File: src/rtl/sprite_compositor.sv
// Multi-layer sprite compositor for the VGA pixel path: frame-shadowed sprite
// parameters, sprite ROM addressing, colour-key/priority merge and player collisions.
module sprite_compositor #(
  parameter int                NUM_LAYERS = 4,
  parameter int                COL_W      = 10,
  parameter int                ROW_W      = 9,
  parameter int                PIX_W      = 12,
  parameter int                ADDR_W     = 16,
  parameter int                ROM_LAT    = 1,
  parameter logic [PIX_W-1:0]  KEY_COLOR  = 12'hFFF
) (
  input  logic                         clk_25MHz,
  input  logic                         rst_n,
  input  logic                         pix_valid,
  input  logic [ROW_W-1:0]             row,
  input  logic [COL_W-1:0]             col,
  input  logic                         frame_start,
  input  logic [PIX_W-1:0]             bg_data,
  input  logic [NUM_LAYERS-1:0]        layer_en,
  input  logic [NUM_LAYERS*COL_W-1:0]  layer_x,
  input  logic [NUM_LAYERS*ROW_W-1:0]  layer_y,
  input  logic [NUM_LAYERS*COL_W-1:0]  layer_w,
  input  logic [NUM_LAYERS*ROW_W-1:0]  layer_h,
  input  logic [NUM_LAYERS*ADDR_W-1:0] layer_base,
  output logic [NUM_LAYERS*ADDR_W-1:0] rom_addr,
  input  logic [NUM_LAYERS*PIX_W-1:0]  rom_data,
  output logic [PIX_W-1:0]             pix_out,
  output logic                         pix_out_vld,
  output logic [NUM_LAYERS-1:0]        collision
);

  localparam int PROD_W = ROW_W + COL_W;

  logic [NUM_LAYERS-1:0]        r_en;
  logic [COL_W-1:0]             r_x    [NUM_LAYERS];
  logic [ROW_W-1:0]             r_y    [NUM_LAYERS];
  logic [COL_W-1:0]             r_w    [NUM_LAYERS];
  logic [ROW_W-1:0]             r_h    [NUM_LAYERS];
  logic [ADDR_W-1:0]            r_base [NUM_LAYERS];

  logic [NUM_LAYERS-1:0]        w_en;
  logic [COL_W-1:0]             w_x     [NUM_LAYERS];
  logic [ROW_W-1:0]             w_y     [NUM_LAYERS];
  logic [COL_W-1:0]             w_w     [NUM_LAYERS];
  logic [ROW_W-1:0]             w_h     [NUM_LAYERS];
  logic [ADDR_W-1:0]            w_base  [NUM_LAYERS];
  logic [COL_W-1:0]             w_rel_x [NUM_LAYERS];
  logic [ROW_W-1:0]             w_rel_y [NUM_LAYERS];
  logic [PROD_W-1:0]            w_prod  [NUM_LAYERS];
  logic [ADDR_W-1:0]            w_addr  [NUM_LAYERS];
  logic [NUM_LAYERS-1:0]        w_hit;

  logic [NUM_LAYERS*ADDR_W-1:0] r_rom_addr;
  logic [NUM_LAYERS-1:0]        r_hit_d [ROM_LAT+1];
  logic [ROM_LAT:0]             r_vld_d;
  logic [PIX_W-1:0]             r_bg_d  [ROM_LAT+1];

  logic [NUM_LAYERS-1:0]        w_opaque;
  logic [NUM_LAYERS-1:0]        w_coll;
  logic [PIX_W-1:0]             w_pix;

  logic [PIX_W-1:0]             r_pix_out;
  logic                         r_pix_vld;
  logic [NUM_LAYERS-1:0]        r_live;
  logic [NUM_LAYERS-1:0]        r_collision;

  // Sprite parameters are captured once per frame so a frame never tears
  always_ff @(posedge clk_25MHz or negedge rst_n) begin
    if (!rst_n) begin
      r_en <= {NUM_LAYERS{1'b0}};
      for (int i = 0; i < NUM_LAYERS; i++) begin
        r_x[i]    <= {COL_W{1'b0}};
        r_y[i]    <= {ROW_W{1'b0}};
        r_w[i]    <= {COL_W{1'b0}};
        r_h[i]    <= {ROW_W{1'b0}};
        r_base[i] <= {ADDR_W{1'b0}};
      end
    end else if (frame_start) begin
      r_en <= layer_en;
      for (int i = 0; i < NUM_LAYERS; i++) begin
        r_x[i]    <= layer_x[i*COL_W +: COL_W];
        r_y[i]    <= layer_y[i*ROW_W +: ROW_W];
        r_w[i]    <= layer_w[i*COL_W +: COL_W];
        r_h[i]    <= layer_h[i*ROW_W +: ROW_W];
        r_base[i] <= layer_base[i*ADDR_W +: ADDR_W];
      end
    end
  end

  // The first pixel of a frame bypasses the shadow and sees the new parameters
  always_comb begin
    for (int i = 0; i < NUM_LAYERS; i++) begin
      if (frame_start) begin
        w_en[i]   = layer_en[i];
        w_x[i]    = layer_x[i*COL_W +: COL_W];
        w_y[i]    = layer_y[i*ROW_W +: ROW_W];
        w_w[i]    = layer_w[i*COL_W +: COL_W];
        w_h[i]    = layer_h[i*ROW_W +: ROW_W];
        w_base[i] = layer_base[i*ADDR_W +: ADDR_W];
      end else begin
        w_en[i]   = r_en[i];
        w_x[i]    = r_x[i];
        w_y[i]    = r_y[i];
        w_w[i]    = r_w[i];
        w_h[i]    = r_h[i];
        w_base[i] = r_base[i];
      end
    end
  end

  // Modular subtraction puts pixels left of / above a sprite far outside its box
  always_comb begin
    for (int i = 0; i < NUM_LAYERS; i++) begin
      w_rel_x[i] = col - w_x[i];
      w_rel_y[i] = row - w_y[i];
      w_hit[i]   = w_en[i] & pix_valid & (w_rel_x[i] < w_w[i]) & (w_rel_y[i] < w_h[i]);
      w_prod[i]  = PROD_W'(w_rel_y[i]) * PROD_W'(w_w[i]);
      w_addr[i]  = w_base[i] + ADDR_W'(w_prod[i]) + ADDR_W'(w_rel_x[i]);
    end
  end

  // Stage A registers plus the delay line that waits out the ROM latency
  always_ff @(posedge clk_25MHz or negedge rst_n) begin
    if (!rst_n) begin
      r_rom_addr <= {(NUM_LAYERS*ADDR_W){1'b0}};
      r_vld_d    <= {(ROM_LAT+1){1'b0}};
      for (int k = 0; k <= ROM_LAT; k++) begin
        r_hit_d[k] <= {NUM_LAYERS{1'b0}};
        r_bg_d[k]  <= {PIX_W{1'b0}};
      end
    end else begin
      for (int i = 0; i < NUM_LAYERS; i++) begin
        r_rom_addr[i*ADDR_W +: ADDR_W] <= w_hit[i] ? w_addr[i] : {ADDR_W{1'b0}};
      end
      r_hit_d[0] <= w_hit;
      r_vld_d[0] <= pix_valid;
      r_bg_d[0]  <= bg_data;
      for (int k = 1; k <= ROM_LAT; k++) begin
        r_hit_d[k] <= r_hit_d[k-1];
        r_vld_d[k] <= r_vld_d[k-1];
        r_bg_d[k]  <= r_bg_d[k-1];
      end
    end
  end

  // Walk from lowest to highest priority so layer 0 ends up on top
  always_comb begin
    w_pix    = r_bg_d[ROM_LAT];
    w_opaque = {NUM_LAYERS{1'b0}};
    w_coll   = {NUM_LAYERS{1'b0}};
    for (int i = 0; i < NUM_LAYERS; i++) begin
      w_opaque[i] = r_hit_d[ROM_LAT][i] & (rom_data[i*PIX_W +: PIX_W] != KEY_COLOR);
    end
    for (int i = NUM_LAYERS - 1; i >= 0; i--) begin
      if (w_opaque[i]) begin
        w_pix = rom_data[i*PIX_W +: PIX_W];
      end else begin
        w_pix = w_pix;
      end
    end
    for (int i = 1; i < NUM_LAYERS; i++) begin
      w_coll[i] = w_opaque[0] & w_opaque[i];
    end
  end

  // Stage B output and collision bookkeeping; the frame_start-cycle hit closes the old frame
  always_ff @(posedge clk_25MHz or negedge rst_n) begin
    if (!rst_n) begin
      r_pix_out   <= {PIX_W{1'b0}};
      r_pix_vld   <= 1'b0;
      r_live      <= {NUM_LAYERS{1'b0}};
      r_collision <= {NUM_LAYERS{1'b0}};
    end else begin
      r_pix_vld <= r_vld_d[ROM_LAT];
      r_pix_out <= r_vld_d[ROM_LAT] ? w_pix : {PIX_W{1'b0}};
      if (frame_start) begin
        r_collision <= r_live | w_coll;
        r_live      <= {NUM_LAYERS{1'b0}};
      end else begin
        r_live      <= r_live | w_coll;
      end
    end
  end

  assign rom_addr    = r_rom_addr;
  assign pix_out     = r_pix_out;
  assign pix_out_vld = r_pix_vld;
  assign collision   = r_collision;

endmodule

File: config.mk
export PLATFORM = ihp-sg13g2
export DESIGN_NAME = sprite_compositor
export DESIGN_NICKNAME = d
export VERILOG_FILES = /design/src/rtl/sprite_compositor.sv
export SDC_FILE = /design/constraint.sdc
export NUM_CORES = 2
export LEC_CHECK = 0
export ABC_AREA = 1
export BUFFER_PORTS_ARGS = -buffer_cell sg13g2_buf_2
export CAP_MARGIN = 20
export CORE_MARGIN = 20
export CORE_UTILIZATION = 65
export CTS_CLUSTER_SIZE = 5
export DETAILED_ROUTE_END_ITERATION = 16
export PLACE_DENSITY = 0.95
export RECOVER_POWER = 25
export SYNTH_ARGS = -nofsm -noshare
export SYNTH_HDL_FRONTEND = slang
export SYNTH_SLANG_ARGS = --single-unit
File: constraint.sdc
create_clock -name clk_25MHz -period 6.04 [get_ports clk_25MHz]
set_input_delay 0.302 -clock clk_25MHz [delete_from_list [all_inputs] [get_ports clk_25MHz]]
set_output_delay 0.302 -clock clk_25MHz [all_outputs]
set_load 0.02 [all_outputs]
Word level (Yosys, flattened, before mapping)
Index checks and enable logic that the tools add are counted.

Add/subtract/negate cells: 16. $mul: 4. $lt $le $gt $ge: 8. Equal/unequal tests: 4. Multiplexer cells: 34. Bitwise gates (word level): 20.

Operator list (count): $mux 16 (8); $mux 10 (8); $mux 9 (8); $add 16x10->16 (4); $add 16x16->16 (4); $mul 9x10->16 (4); $mux 12 (5); $ne 12x12->1 const B (4); $lt 10x10->1 (4); $sub 10x10->10 (4); $lt 9x9->1 (4); $sub 9x9->9 (4); $and 1x1->1 (19); $mux 1 (4); $mux 4 (1); $or 4x4->4 (1).

Flip-flop bits (word level): 339. Input port bits: 303. Output and inout bits: 81. Word-level logic and storage cells: 117.

Depth between registers and ports, before layout
Depth in word-level cells: 7. Gate-level depth with buffers: 53. Depth with buffers taken out: 50.

Least setup slack after synthesis
OpenSTA, ideal clock, no wires.

Path type: input -> register. Start: input port frame_start. End: register r_rom_addr[57] (netlist: rom_addr[57]). Library setup time: 0.120 ns. Arrival time: 3.633 ns. Data required time: 5.920 ns. Path slack: 2.287 ns. Cell stages on the path: 35. Path buffers: 27. Cell sequence: buf_16 -> buf_16 -> buf_16 -> buf_8 -> buf_8 -> buf_8 -> buf_8 -> buf_4 -> buf_8 -> buf_4 -> buf_4 -> buf_4 -> buf_8 -> buf_8 -> buf_4 -> buf_4 -> buf_4 -> buf_8 -> buf_4 -> buf_4 -> buf_4 -> buf_8 -> buf_4 -> buf_4 -> buf_4 -> buf_8 -> nor2_1 -> nand2b_1 -> a221oi_1 -> nand3_1 -> nor2_1 -> buf_4 -> inv_1 -> a21oi_1 -> nor2b_1.

Word-level cells in the longest chain between the ends: 6. Elaborated cells on any way between the ends: 17. Classes of those cells: 4 x add/sub; 1 x mul; 2 x order compare; 7 x mux; 3 x bitwise.

RTL lines: start, declared (RTL line 17) `input logic frame_start,`; $mux 10 (RTL line 93) `if (frame_start) begin`; $sub 10x10->10 (RTL line 114) `w_rel_x[i] = col - w_x[i];`; $lt 10x10->1 (RTL line 116) `w_hit[i] = w_en[i] & pix_valid & (w_rel_x[i] < w_w[i]) & (w_rel_y[i] < w_h[i]);`; $and 1x1->1 (RTL line 116); $and 1x1->1 * (RTL line 116); named net w_hit[3] (RTL line 51) `logic [NUM_LAYERS-1:0] w_hit;`; $mux 16 * (RTL line 133) `r_rom_addr[i*ADDR_W +: ADDR_W] <= w_hit[i] ? w_addr[i] : {ADDR_W{1'b0}};`; end signal, assigned (RTL line 125) `r_rom_addr <= {(NUM_LAYERS*ADDR_W){1'b0}};`; end signal, assigned by index (RTL line 133); end, declared (RTL line 53) `logic [NUM_LAYERS*ADDR_W-1:0] r_rom_addr;`.

Mark *: on every way through the listed nets, which the timed path passes. The rest lies on a longest branch. A chain may end at the register's enable or synchronous reset.

Worst setup path in the final report
Start: input port frame_start. End: register r_rom_addr[47] (netlist: rom_addr[47]).

Word-level cells in the longest chain between the ends: 6. Elaborated cells on any way between the ends: 17. Classes of those cells: 4 x add/sub; 1 x mul; 2 x order compare; 7 x mux; 3 x bitwise.

RTL lines (RTL line): $mux 9 / $mux 10 (equally long branches) (93); $sub 9x9->9 / $sub 10x10->10 (equally long branches) (115, 114); $mul 9x10->16 / $lt 10x10->1 (equally long branches) (117, 116); $add 16x16->16 / $and 1x1->1 (equally long branches) (118, 116); $add 16x10->16 / $and 1x1->1 (equally long branches) (118, 116); $mux 16 * (133).

Every way passes the cells marked *; elsewhere a longest branch is shown, timed or not.

==> results by group <==
Placement
  – Routability cong.: 0.5922
  – Port Buffers: 382
  – Post-detail-place hpwl: 110.6 mm
  – Placed Area: 59490 µm²

Logic synthesis
  – Top_reg_cell synth: dfrbpq_1
  – Syn. warnings: 1
  – Post-Syn Nets: 4913
  – Post-synth top area cell: dfrbpq_1
  – Unique cell type count in the Yosys netlist: 37
  – Count leader, synth: nand2_1
  – Area contributors post-synth: dfrbpq_1, xnor2_1, nand2_1
  – Synth top cells by count: nand2_1, nor2_1, inv_1
  – Post-synthesis sequential area ratio: 29.04%
  – Avg Synthesized Cell Area: 12.33 µm²
  – Share of the synthesized area in the top cell type: 29.04%
  – Yosys reg bits: 337
  – Simple logic cell fraction of the synthesized area: 32.10%
  – Multiplexer share of the synthesized area: 1.947%
  – Cells after Synth: 4610
  – Compound-Gate Fraction of Synth Area: 10.20%
  – Cell Area, Synth: 56850 µm²
  – Post-synthesis xor/xnor area fraction: 17.49%
  – Main combinational cell family by area after synthesis: simple AND/OR/NAND/NOR gates

CTS
  – Worst skew pair latency: 350 ps
  – Clk pin slew, worst setup/hold paths: 20 ps
  – Root Driver: buf_16
  – CTS buffer count: 85
  – Clk sinks: 337
  – Clock tree buffer depth: 3
  – H-tree depth: 4
  – CTS tree: done

Floorplan
  – Ports: 384
  – Rows: 77
  – Die Span Y: 335.7 µm
  – # Taps: 0
  – Die ar.: 112700 µm²
  – Chip width: 335.7 µm
  – Core area: 85920 µm²
  – Initial core utilization: 66.16%

Critical path
  – Crit. path cell count: 43
  – Worst endpoint data arrival time: 4980 ps
  – FF-to-FF Start: r_y[18]$_DFFE_PN0P_
  – Startpoint Class: input port
  – CP Class: input port to flop
  – CP Launch Point: frame_start
  – Crit path top cell by count: nand2_2
  – Reg2Reg Depth: 39
  – Crit path to: rom_addr[47]$_DFF_PN0_
  – CP max FO: 8
  – Slowest CP cell: buf_1
  – Critical path's top delay family: simple AND/OR/NAND/NOR gates
  – Crit. End Element: flop
  – WP data required: 6250 ps
  – Reg2reg setup slack: 1710 ps
  – Worst r2r dst: rom_addr[31]$_DFF_PN0_
  – Worst Path Buf+Inv: 5
  – Worst path max stage delay: 210 ps

GRT
  – GRT Total Usage: 16.00%
  – Grt ovf: 0
  – Initial antenna violation count: 0
  – Largest net degree at the start of global routing: 17
  – First-pass GRT wire length: 212.4 mm
  – Vias in the first global route: 30.66k

Run
  – MaxCap Viol Count: 0

STA
  – Fin Clk Skew: 44.74 ps
  – Final setup fails: 0
  – RSZ-0062 raised after global routing: false
  – Final TNS setup: 0 ps
  – Max Clk Rate: 0.2094 GHz
  – Final min period: 4776 ps
  – Fin. max-slew vios: 0
  – Slew @ Worst Pin: 553.9 ps
  – Slew headroom: 77.91%
  – Final hold violations: 0
  – Period utilization: 79.06%
  – Max-fanout violation count: 1

Drt
  – DRT Pass-1 Iters: 5
  – DR vias/cell: 6.359
  – Routed len/inst: 28.05 µm
  – First-iteration detailed-routing DRC count: 2444
  – Final wirelength: 143.3 mm
  – # DRC: 0
  – Via count: 32.50k
  – ANT nets after route: 0

Layout
  – Antenna diode count: 0
  – Final Instance Area: 64060 µm²
  – Share of layout cells above drive strength 1: 12.97%
  – Area delta synth->final: 12.69%
  – Layout Nets: 5403

Outcome
  – Outcome: finished with violations
  – Failing checks: fanout limit

Min path
  – Hold WC Path Type: input port to flop
[layout make-up]
class / count / area (µm²)
Tie cell: 1 / 7.258
Inverter: 568 / 3148
Fill cell: 3624 / 21860
Sequential cell: 337 / 16510
Multi-Input combinational cell: 3537 / 35090
Clock buffer: 98 / 4424
Timing Repair Buffer: 570 / 4883
[routing by layer]
metal	track usage (%)	up-vias	routed length, µm
Metal1	-	15630	-
Metal2	38.18	14610	65820
Metal3	24.10	2180	59250
Metal4	3.356	86	17310
Metal5	0.1577	-	968
[cells by family after synthesis]
group,count (synthesis)
AO/OA/AOI/OAI,593
other,1
XOR/XNOR,685
flip-flops,337
buffers and inverters,735
multiplexers,61
AND/OR/NAND/NOR,2198
[state kept, by name, summed over array words and instances (netlist names), 12 cells and up]
| name | cells |
|---|---|
| r_base | 64 |
| rom_addr | 64 |
| pix_out | 12 |
| r_h | 36 |
| r_x | 40 |
| r_y | 36 |
| r_w | 40 |
| r_bg_d | 24 |
[worst min-delay path, cell delays in order]
cell and delay (ps):
buf_2 60, inv_1 40, a221oi_1 70
[what timing repair did]
item	4_1_cts	5_1_grt
endpoints found under the setup margin	0	0
hold endpoints to repair	0	13
setup buffers	0	0
hold buffers	0	13
resized for setup	0	0
[cell usage in the layout, fill, tap and decap left out]
cell type	n
buf_2	346
nand3_1	234
inv_1	541
inv_4	2
a22oi_1	25
buf_1	211
nor3_2	3
nor2_2	11
nand2_2	149
nor3_1	31
a21o_1	32
buf_16	97
o21ai_1	126
nand2b_1	288
a221oi_1	32
mux2_1	61
nor2b_2	7
dfrbpq_1	337
a21oi_2	15
tielo	1
buf_8	1
dlygate4sd3_1	13
nand2b_2	7
nand3b_1	19
or2_1	16
nor4_1	5
inv_2	25
xor2_1	274
nand2_1	630
nand4_1	8
and4_1	1
and2_1	60
and3_1	12
nor2_1	589
a21oi_1	363
xnor2_1	411
nor2b_1	128
[stage by stage]
stage / std cells / setup slack (ps) / util (%) / hold WS, ps
2_1_floorplan: 4610 / 2287 / - / 183.6
3_3_place_gp: 5000 / 1453 / 69.24 / 183.8
3_5_place_dp: 5000 / 1239 / 69.24 / 184.2
4_1_cts: 5098 / 1525 / 74.39 / 10.13
5_1_grt: 5111 / 901.1 / 74.56 / 5.813
6_report: 5111 / 1265 / 74.56 / 171.3
[worst min-delay path by stage]
stage	to	cells past startpoint	from	slack (ps)
floorplan	r_bg_d[0]$_DFF_PN0_	0	r_bg_d[12]$_DFF_PN0_	180
global placement	r_bg_d[11]$_DFF_PN0_	0	r_bg_d[23]$_DFF_PN0_	180
detailed placement	r_bg_d[6]$_DFF_PN0_	0	r_bg_d[18]$_DFF_PN0_	180
CTS	r_bg_d[14]$_DFF_PN0_	1	bg_data[2]	10
global route	r_x[39]$_DFFE_PN0P_	2	layer_x[9]	6
finish	pix_out[9]$_DFF_PN0_	3	rom_data[9]	170
Power is left out: the tool's default activity adds up to more than one toggle a clock period on the data nets, which glitch-free logic cannot reach.
